### config.mk
export PLATFORM = asap7
export DESIGN_NAME = alsu_ctrl_flat
export DESIGN_NICKNAME = d
export VERILOG_FILES = /design/src/rtl/alsu_ctrl_if.sv /design/src/rtl/alsu_ctrl.sv /design/src/flat_wrapper.sv
export SDC_FILE = /design/constraint.sdc
export NUM_CORES = 1
export LEC_CHECK = 0
export BUFFER_PORTS_ARGS = -buffer_cell BUFx2_ASAP7_75t_R
export CORE_AREA = 1 1 7.2 7.4
export CORNER = TC
export DETAILED_ROUTE_END_ITERATION = 8
export DIE_AREA = 0 0 8.2 8.4
export PLACE_DENSITY_LB_ADDON = 0.12
export SYNTH_ARGS = -nofsm -noshare
export SYNTH_HDL_FRONTEND = slang
export SYNTH_SLANG_ARGS = --single-unit
### constraint.sdc
# times in ps, capacitances in fF
create_clock -name clk -period 250 [get_ports clk]
set_input_delay 50 -clock clk [delete_from_list [all_inputs] [get_ports clk]]
set_output_delay 50 -clock clk [all_outputs]
set_load 3 [all_outputs]
### src/rtl/alsu_ctrl_if.sv
//----------------------------------------------------------------------
// alsu_ctrl_if -- requester, ALSU and response signals of alsu_ctrl. rev 1.0
//----------------------------------------------------------------------
`default_nettype none

interface alsu_ctrl_if #(
  parameter int WIDTH = 3,
  parameter int OPW   = 3
);
  logic               req0_valid;
  logic               req0_ready;
  logic [WIDTH-1:0]   req0_a;
  logic [WIDTH-1:0]   req0_b;
  logic [OPW-1:0]     req0_op;
  logic               req1_valid;
  logic               req1_ready;
  logic [WIDTH-1:0]   req1_a;
  logic [WIDTH-1:0]   req1_b;
  logic [OPW-1:0]     req1_op;
  logic [WIDTH-1:0]   alsu_a;
  logic [WIDTH-1:0]   alsu_b;
  logic [OPW-1:0]     alsu_opcode;
  logic               alsu_en;
  logic [2*WIDTH-1:0] alsu_out;
  logic               rsp_valid;
  logic               rsp_ready;
  logic               rsp_id;
  logic [2*WIDTH-1:0] rsp_data;
  logic               busy;

  modport slave (
    input  req0_valid, req0_a, req0_b, req0_op,
    input  req1_valid, req1_a, req1_b, req1_op,
    input  alsu_out, rsp_ready,
    output req0_ready, req1_ready,
    output alsu_a, alsu_b, alsu_opcode, alsu_en,
    output rsp_valid, rsp_id, rsp_data, busy
  );

  modport master (
    output req0_valid, req0_a, req0_b, req0_op,
    output req1_valid, req1_a, req1_b, req1_op,
    output alsu_out, rsp_ready,
    input  req0_ready, req1_ready,
    input  alsu_a, alsu_b, alsu_opcode, alsu_en,
    input  rsp_valid, rsp_id, rsp_data, busy
  );
endinterface

`default_nettype wire

### src/rtl/alsu_ctrl.sv
//----------------------------------------------------------------------
// alsu_ctrl -- round-robin sharing of one pipelined ALSU between two requesters. rev 1.0
//----------------------------------------------------------------------
`default_nettype none

module alsu_ctrl #(
  parameter int WIDTH = 3,
  parameter int OPW   = 3,
  parameter int LAT   = 2
) (
  input  logic        clk,
  input  logic        rst,
  alsu_ctrl_if.slave  bus
);

  typedef enum logic [1:0] {
    IDLE  = 2'd0,
    ISSUE = 2'd1,
    WAIT  = 2'd2,
    RESP  = 2'd3
  } state_t;

  localparam logic [3:0] CNT_INIT = 4'(LAT - 1);

  state_t             state_q, state_d;
  logic               ptr_q, ptr_d;
  logic [3:0]         cnt_q, cnt_d;
  logic [WIDTH-1:0]   alsu_a_q, alsu_a_d;
  logic [WIDTH-1:0]   alsu_b_q, alsu_b_d;
  logic [OPW-1:0]     alsu_op_q, alsu_op_d;
  logic               alsu_en_q, alsu_en_d;
  logic               rsp_valid_q, rsp_valid_d;
  logic               rsp_id_q, rsp_id_d;
  logic [2*WIDTH-1:0] rsp_data_q, rsp_data_d;
  logic               gnt;
  logic               rdy0;
  logic               rdy1;

  always_comb begin
    state_d     = state_q;
    ptr_d       = ptr_q;
    cnt_d       = cnt_q;
    alsu_a_d    = alsu_a_q;
    alsu_b_d    = alsu_b_q;
    alsu_op_d   = alsu_op_q;
    alsu_en_d   = alsu_en_q;
    rsp_valid_d = rsp_valid_q;
    rsp_id_d    = rsp_id_q;
    rsp_data_d  = rsp_data_q;

    // The pointer only matters under contention; a lone requester always wins.
    gnt  = (bus.req0_valid && bus.req1_valid) ? ptr_q : bus.req1_valid;
    rdy0 = (state_q == IDLE) && bus.req0_valid && !gnt;
    rdy1 = (state_q == IDLE) && bus.req1_valid && gnt;

    case (state_q)
      IDLE: begin
        if (rdy0 || rdy1) begin
          alsu_a_d  = gnt ? bus.req1_a  : bus.req0_a;
          alsu_b_d  = gnt ? bus.req1_b  : bus.req0_b;
          alsu_op_d = gnt ? bus.req1_op : bus.req0_op;
          rsp_id_d  = gnt;
          ptr_d     = !gnt;
          alsu_en_d = 1'b1;
          state_d   = ISSUE;
        end
      end
      ISSUE: begin
        alsu_en_d = 1'b0;
        cnt_d     = CNT_INIT;
        state_d   = WAIT;
      end
      WAIT: begin
        if (cnt_q == 4'd0) begin
          rsp_data_d  = bus.alsu_out;
          rsp_valid_d = 1'b1;
          state_d     = RESP;
        end else begin
          cnt_d = cnt_q - 4'd1;
        end
      end
      RESP: begin
        // Returning to IDLE here means the next accept is one edge later.
        if (bus.rsp_ready) begin
          rsp_valid_d = 1'b0;
          state_d     = IDLE;
        end
      end
      default: state_d = IDLE;
    endcase
  end

  always_ff @(posedge clk or posedge rst) begin
    if (rst) begin
      state_q     <= IDLE;
      ptr_q       <= 1'b0;
      cnt_q       <= 4'd0;
      alsu_a_q    <= '0;
      alsu_b_q    <= '0;
      alsu_op_q   <= '0;
      alsu_en_q   <= 1'b0;
      rsp_valid_q <= 1'b0;
      rsp_id_q    <= 1'b0;
      rsp_data_q  <= '0;
    end else begin
      state_q     <= state_d;
      ptr_q       <= ptr_d;
      cnt_q       <= cnt_d;
      alsu_a_q    <= alsu_a_d;
      alsu_b_q    <= alsu_b_d;
      alsu_op_q   <= alsu_op_d;
      alsu_en_q   <= alsu_en_d;
      rsp_valid_q <= rsp_valid_d;
      rsp_id_q    <= rsp_id_d;
      rsp_data_q  <= rsp_data_d;
    end
  end

  assign bus.req0_ready  = rdy0;
  assign bus.req1_ready  = rdy1;
  assign bus.alsu_a      = alsu_a_q;
  assign bus.alsu_b      = alsu_b_q;
  assign bus.alsu_opcode = alsu_op_q;
  assign bus.alsu_en     = alsu_en_q;
  assign bus.rsp_valid   = rsp_valid_q;
  assign bus.rsp_id      = rsp_id_q;
  assign bus.rsp_data    = rsp_data_q;
  assign bus.busy        = (state_q != IDLE);

endmodule

`default_nettype wire

### src/flat_wrapper.sv
// flat-port wrapper written by rule: the top's interface ports become plain ports
module alsu_ctrl_flat 
#(
  parameter int WIDTH = 3,
  parameter int OPW   = 3,
  parameter int LAT   = 2
)
  (clk, rst, bus_req0_valid, bus_req0_a, bus_req0_b, bus_req0_op, bus_req1_valid, bus_req1_a, bus_req1_b, bus_req1_op, bus_alsu_out, bus_rsp_ready, bus_req0_ready, bus_req1_ready, bus_alsu_a, bus_alsu_b, bus_alsu_opcode, bus_alsu_en, bus_rsp_valid, bus_rsp_id, bus_rsp_data, bus_busy);
  alsu_ctrl_if #(.WIDTH(WIDTH), .OPW(OPW)) bus_i ();
  input  logic clk;
  input  logic rst;
  input wire logic [$bits(bus_i.req0_valid)-1:0] bus_req0_valid;
  input wire logic [$bits(bus_i.req0_a)-1:0] bus_req0_a;
  input wire logic [$bits(bus_i.req0_b)-1:0] bus_req0_b;
  input wire logic [$bits(bus_i.req0_op)-1:0] bus_req0_op;
  input wire logic [$bits(bus_i.req1_valid)-1:0] bus_req1_valid;
  input wire logic [$bits(bus_i.req1_a)-1:0] bus_req1_a;
  input wire logic [$bits(bus_i.req1_b)-1:0] bus_req1_b;
  input wire logic [$bits(bus_i.req1_op)-1:0] bus_req1_op;
  input wire logic [$bits(bus_i.alsu_out)-1:0] bus_alsu_out;
  input wire logic [$bits(bus_i.rsp_ready)-1:0] bus_rsp_ready;
  output wire logic [$bits(bus_i.req0_ready)-1:0] bus_req0_ready;
  output wire logic [$bits(bus_i.req1_ready)-1:0] bus_req1_ready;
  output wire logic [$bits(bus_i.alsu_a)-1:0] bus_alsu_a;
  output wire logic [$bits(bus_i.alsu_b)-1:0] bus_alsu_b;
  output wire logic [$bits(bus_i.alsu_opcode)-1:0] bus_alsu_opcode;
  output wire logic [$bits(bus_i.alsu_en)-1:0] bus_alsu_en;
  output wire logic [$bits(bus_i.rsp_valid)-1:0] bus_rsp_valid;
  output wire logic [$bits(bus_i.rsp_id)-1:0] bus_rsp_id;
  output wire logic [$bits(bus_i.rsp_data)-1:0] bus_rsp_data;
  output wire logic [$bits(bus_i.busy)-1:0] bus_busy;
  assign bus_i.req0_valid = bus_req0_valid;
  assign bus_i.req0_a = bus_req0_a;
  assign bus_i.req0_b = bus_req0_b;
  assign bus_i.req0_op = bus_req0_op;
  assign bus_i.req1_valid = bus_req1_valid;
  assign bus_i.req1_a = bus_req1_a;
  assign bus_i.req1_b = bus_req1_b;
  assign bus_i.req1_op = bus_req1_op;
  assign bus_i.alsu_out = bus_alsu_out;
  assign bus_i.rsp_ready = bus_rsp_ready;
  assign bus_req0_ready = bus_i.req0_ready;
  assign bus_req1_ready = bus_i.req1_ready;
  assign bus_alsu_a = bus_i.alsu_a;
  assign bus_alsu_b = bus_i.alsu_b;
  assign bus_alsu_opcode = bus_i.alsu_opcode;
  assign bus_alsu_en = bus_i.alsu_en;
  assign bus_rsp_valid = bus_i.rsp_valid;
  assign bus_rsp_id = bus_i.rsp_id;
  assign bus_rsp_data = bus_i.rsp_data;
  assign bus_busy = bus_i.busy;
  alsu_ctrl #(.WIDTH(WIDTH), .OPW(OPW), .LAT(LAT)) u_core (.clk(clk), .rst(rst), .bus(bus_i));
endmodule
### Yosys cells after proc, flatten, opt, wreduce, memory -nomap -nowiden

Cells that the tools add are included.

| operators by class | value |
|---|---|
| equality and inequality tests | 7 |
| shift-type cells | 0 |
| divide/modulo/power cells | 0 |
| reductions and logical operators | 19 |
| bitwise logic cells | 0 |
| $lt $le $gt $ge | 0 |
| multiply operators | 0 |
| multiplexer cells | 15 |
| add/subtract/negate cells | 1 |

Operators by type and width:

| operator | number |
|---|---|
| two-way mux 3 bit | 3 |
| one-hot mux 2 bit (4 select lines) | 1 |
| one-hot mux 4 bit (2 select lines) | 1 |
| AND reduction 2 bit | 4 |
| nonzero test 2 bit | 4 |
| two-way mux 2 bit | 3 |
| != test 2 bit, second input constant | 3 |
| AND reduction 3 bit | 2 |
| logical AND 1 bit | 5 |
| == test 2 bit, second input constant | 2 |
| logical NOT 4 bit | 1 |
| two-way mux 1 bit | 4 |
| two-way mux 4 bit | 1 |
| one-hot mux 1 bit (2 select lines) | 2 |
| subtractor 4 x 1 -> 4 bit, second input constant | 1 |
| == test 2 x 1 -> 1 bit, second input constant | 1 |
| logical NOT 2 bit | 1 |
| != test 2 x 1 -> 1 bit, second input constant | 1 |
| logical NOT 1 bit | 1 |
| logical OR 1 bit | 1 |

| storage, ports and cells | value |
|---|---|
| memory bits (read-only) | 0 |
| memory bits (writable) | 0 |
| memories kept | 0 |
| logic and storage cells | 52 |
| bits of input ports | 29 |
| bits in registers | 25 |
| latch bits | 0 |

### Depth between registers and ports, before layout

Gate-level depths: netlist of run 1.

| logic depth | value |
|---|---|
| depth after elaboration | 7 |
| gate-level depth with buffers | 4 |

### Worst setup path after synthesis of run 1

OpenSTA, ideal clock, no wires.

| path | value |
|---|---|
| path type | register to output |
| from | reg u_core.state_q[0] |
| to | out bus_req0_ready |
| path buffers | 1 |
| data required time | 200.0 ps |
| path slack | 33.0 ps |
| stages on the path, launching flop included | 4 |
| data arrival time | 167.0 ps |
| cells stage by stage | DFFASRHQNx1 AND2x4 OA211x2 BUFx6f |

| between the ends | value |
|---|---|
| longest elaborated chain between the ends | 3 |

RTL lines:

| item | line | RTL |
|---|---|---|
| start, declared | alsu_ctrl.sv:25 | `state_t state_q, state_d;` |
| start signal, assigned | alsu_ctrl.sv:106 | `state_q <= state_d;` |
| logical NOT 2 bit | alsu_ctrl.sv:53 | `rdy0 = (state_q == IDLE) && bus.req0_valid && !gnt;` |
| logical AND 1 bit (2 in series) | alsu_ctrl.sv:53 |  |
| end, declared | flat_wrapper.sv:22 | `output wire logic [$bits(bus_i.req0_ready)-1:0] bus_req0_ready;` |

Every way passes these cells.

### Worst setup path in the final report of run 1

Same ends and word-level chain as after synthesis.

==> metrics.txt, run 1 <==
switching share of power=38.39%; I/O pins=50; Worst R2R Setup Slack=40 ps; Detailed Place HPWL=305.7 um; DIE AREA=68.88 um2; clk buf depth=2; CTS Buf Count=3; Hold Slack=16.22 ps; row count=23; Critical Path Source Type=flip-flop; Netlist cell types=27; Req. time, crit path=200 ps; Mapped Cells=123; Max stage delay on crit path=72 ps; Slowest-stage cell, CP=DFFASRHQNx1; post-synthesis sequential area ratio=51.22%; MaxCap Viol Count=0; slack of the critical path=-11.43 ps; Worst Setup SP=u_core.state_q[0]; Yosys warning count=1; ratio of cells with drive above 1 in the final layout=45.59%; synth-to-layout area growth=37.19%; RSZ-0062 raised after global routing=yes; storage element area=9.477 um2; core area=38.23 um2; Root Driver=BUFx2; first-pass GRT wire length=648 um; drt pass-1 iters=3; run status=finished with violations; Port Buf Inserts=49; max-slew violation count=0; die height=8.400 um; CP endpoint kind=output port; P_sw=0.0002350 W; worst vdd ir=7.336 mV; clock share of power=10.8%; Mapped Area=18.50 um2; Sink Count=25; GR Util All Layers=7.382%; cts hold-fix bufs=0; initial DRC count=10; maximum net fanout on the critical path=3; Data arrival, critical path=211 ps; Compound-Gate Fraction of Synth Area=21.36%; Slew @ Worst Pin=77.39 ps; R2R cell count=4; Worst R2R End=u_core.bus.alsu_opcode[1]; vias in the first global route=1440; min Tclk post-route=261.4 ps; Vias/cell=5.756; number of inserted diodes=0; DIE WIDTH=8.200 um; largest family of logic cells by synthesized area=compound AO/OA/AOI/OAI gates; Layout Nets=234; WP depth=3; setup violators final=2; drt drc=0; hold crit path type=in2reg; Critical Path End=bus_req0_ready; CTS clk-pin slew, worst paths=44 ps; vias=1439; total congestion overflow=0; Simple-Gate Fraction of Synth Area=16.15%; initial core utilization=48.40%; adder-cell area share of the yosys netlist=0.7092%; largest net degree at the start of global routing=26; Logic pwr share=55.1%; critical path's top delay family=flip-flops; clock latency at the later pin of the worst-skew pair=50 ps; kind of critical path=reg2out; Cell Chain, Critical Path=AND2x4 > OA211x2 > BUFx6f; Slew headroom=75.82%; Max H-tree Level=1; FF-to-FF Start=u_core.state_q[0]; Int Power=0.0003770 W; DRT Wirelength=395 um; register bit total from synthesis=25; sequential power share=34.1%; Avg WL per Cell=1.580 um; Buf+Inv Stages, Crit Path=1; f_max=3.825 GHz; FILL cells=215; Avg Cell Area, Syn=0.1504 um2; Worst Skew=3.857 ps; area share of xor/xnor cells in the synthesized design=0%; TritonCTS clock tree=built; multi-input logic area=7.071 um2; Final Cycle Share=104.6%; violated checks=negative setup slack; Routed Antenna Nets=0; P_leak=17.32 nW; gpl congestion=0.5448; Place WS=28.27 ps; final hold violation count=0; P per Cell Area=24110 nW/um2
## repair_timing
item,4_1_cts,5_1_grt
pin swaps,2,0
setup buffers,4,0
resized for setup,4,0
endpoints found under the setup margin,3,2
## per-stage QoR
| stage | utilization [%] | instance area (um2) | std cells | power (W) | setup TNS, ps |
|---|---|---|---|---|---|
| global placement | 64.00 | 24.47 | 242 | 0.0005332 | 0 |
| detailed placement | 64.00 | 24.47 | 242 | 0.0005389 | 0 |
| CTS | 66.40 | 25.38 | 250 | 0.0006151 | -13.07 |
| global route | 66.40 | 25.38 | 250 | 0.0006331 | -27.89 |
| finish | 66.40 | 25.38 | 250 | 0.0006120 | -13.54 |
| floorplan | - | 19.55 | 147 | 0.0004553 | 0 |
## power groups by stage
stage | Clock [W] | Combinational (W) | Sequential (W)
floorplan | 0 | 0.000244 | 0.000211
global placement | 0 | 0.000319 | 0.000214
detailed placement | 0 | 0.000324 | 0.000214
CTS | 0.0000665 | 0.000340 | 0.000209
global route | 0.0000697 | 0.000352 | 0.000211
finish | 0.0000658 | 0.000337 | 0.000209
## placed cells by master (no fill, tap or decap)
cell type     n
INVx1        29
TIEHIx1      25
NAND2x1       6
AND2x4        1
BUFx6f        2
BUFx10        1
OA22x2        3
OAI21x1       3
BUFx3        10
OR4x1         7
INVx2         2
MAJx2         1
NAND3x1       1
DFFASRHQNx1  25
AND4x2        1
AND5x1        2
AND4x1        1
OA21x2        8
AO222x2       7
AO22x1        1
AND3x1        1
OR3x1         5
AO21x1        4
NOR3x2        1
BUFx2        50
OA211x2       4
AND2x2        2
AOI211x1      1
## synth_stat cells (all sizes together)
library cell	number	area (um2)
AND2	3	0.3208
AND3	1	0.08748
AND4	2	0.2187
AND5	2	0.2333
AO21	4	0.3499
AO22	1	0.1312
AO222	7	1.225
AOI211	1	0.1750
BUF	6	0.5249
DFFASRHQN	25	9.477
INV	31	1.385
MAJ	1	0.1312
NAND2	6	0.5249
NAND3	1	0.1604
NOR3	1	0.2916
OA21	8	0.8165
OA211	4	0.4666
OA22	3	0.4374
OAI21	3	0.3499
OR3	5	0.4374
OR4	7	0.7144
TIEHI	1	0.04374
## layout make-up
class	instances	share of cell area, %
repair buffers	59	18.09
flip-flops and latches	25	37.33
multi-input cells	60	27.86
tie cells	25	4.308
clock buffers	4	1.666
inverters	31	5.457
well taps	46	5.284
## state kept, by name, summed over array words and instances, names as in the netlist
register / flops
u_core.ptr_q: 1
u_core.bus.rsp_id: 1
u_core.cnt_q: 4
u_core.bus.alsu_b: 3
u_core.bus.rsp_data: 6
u_core.bus.alsu_en: 1
u_core.state_q: 2
u_core.bus.alsu_opcode: 3
u_core.bus.alsu_a: 3
u_core.bus.rsp_valid: 1
## worst min-delay path by stage
stage / from / to / cells after the start
after detailed placement: u_core.cnt_q[3] / u_core.cnt_q[3] / 1
after floorplan: bus_req0_a[2] / u_core.bus.alsu_a[2] / 1
final: bus_req0_b[1] / u_core.bus.alsu_b[1] / 2
after global routing: bus_req0_op[0] / u_core.bus.alsu_opcode[0] / 2
after global placement: u_core.cnt_q[3] / u_core.cnt_q[3] / 1
after CTS: bus_req0_b[1] / u_core.bus.alsu_b[1] / 2
## cells by family after synthesis
family,Yosys count
compound gates,31
fa+ha+maj,1
buf+inv,37
flops,25
other cells,1
simple gates,28
## per-layer routing
metal | part of all wire [%] | wire (um) | GRT usage (%)
M2 | 33 | 132 | 14.34
M3 | 51 | 203 | 15.81
M4 | 10 | 40 | 3.301
M5 | 4.6 | 18 | 2.713
M6 | 0 | 0 | 0
M7 | 0 | 0 | 0
Power figures use the tool's default switching activity.
==> inputs of run 2 (changes only) <==
- BUFFER_PORTS_ARGS: -buffer_cell BUFx2_ASAP7_75t_R -> default
- CORE_AREA: 1 1 7.2 7.4 -> 1 1 6.7 6.9
- CTS_BUF_LIST: default -> BUFx16f_ASAP7_75t_R
- DIE_AREA: 0 0 8.2 8.4 -> 0 0 7.7 7.9
- DONT_BUFFER_PORTS: default -> 1
==> run 2 against run 1 <==
  * The flow now finishes without violations
  * Combinational power down 21%
  * Non-clock buffer count is 54 lower
  * Via count down 15%
  * Worst setup slack better by 24 ps
  * Highest routed layer unchanged
==> metrics.txt, run 2 (synthesis results as in run 1) <==
P per Cell Area=27900 nW/um2 (was 24110 nW/um2); initial DRC count=25 (was 10); CTS clk-pin slew, worst paths=12 ps (was 44 ps); Layout Utilization=67.62% (was 66.40%); run status=finished clean (was finished with violations); R2R cell count=4 (unchanged); Worst Setup SP=u_core.state_q[0] (unchanged); Top Layer Used=M5 (unchanged); setup violators final=0 (was 2); CTS resizes=0 (was 4); DIE WIDTH=7.700 um (was 8.200 um); Cell Chain, Critical Path=AND2x4 > OA211x2 (was AND2x4 > OA211x2 > BUFx6f); Max H-tree Level=1 (unchanged); ratio of cells with drive above 1 in the final layout=26.00% (was 45.59%); Slowest-stage cell, CP=DFFASRHQNx1 (unchanged); multi-input logic area=7.071 um2 (unchanged); Max stage delay on crit path=64 ps (was 72 ps); DIE AREA=60.83 um2 (was 68.88 um2); gpl congestion=0.5219 (was 0.5448); M2 WL=100 um (was 132 um); Slew @ Worst Pin=106.3 ps (was 77.39 ps); total congestion overflow=0 (unchanged); largest net degree at the start of global routing=16 (was 26); Worst R2R End=u_core.bus.rsp_data[1] (was u_core.bus.alsu_opcode[1]); core area=32.15 um2 (was 38.23 um2); cts hold-fix bufs=0 (unchanged); clock latency at the later pin of the worst-skew pair=37 ps (was 50 ps); die height=7.900 um (was 8.400 um); hold crit path type=in2async (was in2reg); vias in the first global route=1198 (was 1440); vias=1220 (was 1439); CTS Buf Count=3 (unchanged); WP depth=2 (was 3); commonest non-fill, non-tap cell in the layout=INVx1 (was BUFx2); clk buf depth=2 (unchanged); M3 routed WL=160 um (was 203 um); Critical Path Source Type=flip-flop (unchanged); storage element area=9.477 um2 (unchanged); worst vdd ir=16.94 mV (was 7.336 mV); Req. time, crit path=200 ps (about the same); CP endpoint kind=output port (unchanged); most frequent cells in the layout=INVx1 (29), DFFASRHQNx1 (25), TIEHIx1 (25) (was BUFx2 (50), INVx1 (29), DFFASRHQNx1 (25), TIEHIx1 (25), BUFx3 (10)); MaxCap Viol Count=0 (unchanged); Final Cycle Share=95.09% (was 104.6%); Detailed Place HPWL=268.6 um (was 305.7 um); Design Area, Final=21.74 um2 (was 25.38 um2); Vias/cell=6.354 (was 5.756); I/O pins=50 (unchanged); row count=21 (was 23); drt pass-1 iters=3 (unchanged); Layout Nets=180 (was 234); Data arrival, critical path=188 ps (was 211 ps); min Tclk post-route=237.7 ps (was 261.4 ps); Avg WL per Cell=1.750 um (was 1.580 um); Worst R2R Setup Slack=30 ps (was 40 ps); max-slew violation count=0 (unchanged); FILL cells=173 (was 215); Critical Path End=bus_req0_ready (unchanged); Placed Instance Area=20.60 um2 (was 24.47 um2); Routed Antenna Nets=0 (unchanged); GR Util All Layers=7.066% (was 7.382%); post-CTS setup buffers=1 (was 4); Largest register FFs=6 (unchanged); RSZ-0062 raised after global routing=no (was yes); first-pass GRT wire length=542 um (was 648 um); number of inserted diodes=0 (unchanged); initial core utilization=57.55% (was 48.40%); Setup TNS Final=0 ps (was -13.54 ps); DRT Wirelength=336 um (was 395 um); P_leak=13.67 nW (was 17.32 nW); Buf+Inv Stages, Crit Path=0 (was 1); drt drc=0 (unchanged); synth-to-layout area growth=17.49% (was 37.19%); TritonCTS clock tree=built (unchanged); M4 routed wirelength=46 um (was 40 um); maximum net fanout on the critical path=9 (was 3); Sink Count=25 (unchanged); final hold violation count=0 (unchanged); Root Driver=BUFx16f (was BUFx2); FF-to-FF Start=u_core.state_q[1] (was u_core.state_q[0]); Slew headroom=66.80% (was 75.82%); f_max=4.207 GHz (was 3.825 GHz); Port Buf Inserts=0 (was 49); Worst Skew=1.899 ps (was 3.857 ps); critical path's top delay family=flip-flops (unchanged); kind of critical path=reg2out (unchanged)
run 2: cell types whose count changed in the layout (fill, tap and decap cells not counted):
cell | previous run | this run
BUFx2 | 50 | 0
BUFx3 | 10 | 5
BUFx16f | 0 | 3
BUFx6f | 2 | 0
BUFx10 | 1 | 0
INVx4 | 0 | 1
run 2: report_power, final:
part	switching, W	total, W	leakage (nW)	internal [W]
Sequential	0.0000223	0.000211	4.35	0.000189
Combinational	0.000157	0.000265	7.68	0.000108
Clock	0.0000450	0.000130	1.64	0.0000852
Total	0.000224	0.000607	13.7	0.000382
run 2: cell type report:
cell class	count	area share (%)
tie cells	25	5.030
clock buffers	3	4.427
clock inverters	1	0.4024
flip-flops and latches	25	43.59
inverters	31	6.372
well taps	42	5.634
repair buffers	5	2.012
multi-input cells	60	32.53
run 2: worst min path at each step:
stage / startpoint / to / slack [ps] / cells after the start
final: rst / u_core.bus.rsp_data[2] / 19 / 1
after global routing: bus_req0_op[0] / u_core.bus.alsu_opcode[0] / 21 / 1
after CTS: rst / u_core.bus.rsp_valid / 20 / 1
after detailed placement: rst / u_core.bus.rsp_valid / 61 / 1
after global placement: rst / u_core.bus.rsp_data[2] / 61 / 1
after floorplan: bus_req0_a[2] / u_core.bus.alsu_a[2] / 63 / 1
run 2: worst reg2reg max path: stages, from the launching register on:
cell and delay (ps):
DFFASRHQNx1 63, BUFx3 28, INVx1 25, AND4x2 55, OA21x2 30
run 2: per-stage QoR:
stage | worst slack [ps] | total power [W] | hold slack [ps] | instances
final | 12.28 | 0.0006065 | 19.22 | 192
after global routing | 6.996 | 0.0006260 | 21.01 | 192
after CTS | 12.28 | 0.0006097 | 20.23 | 192
after detailed placement | 33.82 | 0.0004765 | 61.04 | 187
after global placement | 36.65 | 0.0004727 | 61.36 | 187
after floorplan | 33.03 | 0.0004553 | 63.48 | 147
run 2: per-layer routing:
layer,up-vias,track usage [%]
M7,-,0
M6,0,0
M5,0,2.960
M4,30,3.759
M3,105,14.70
M2,633,13.24
M1,452,-
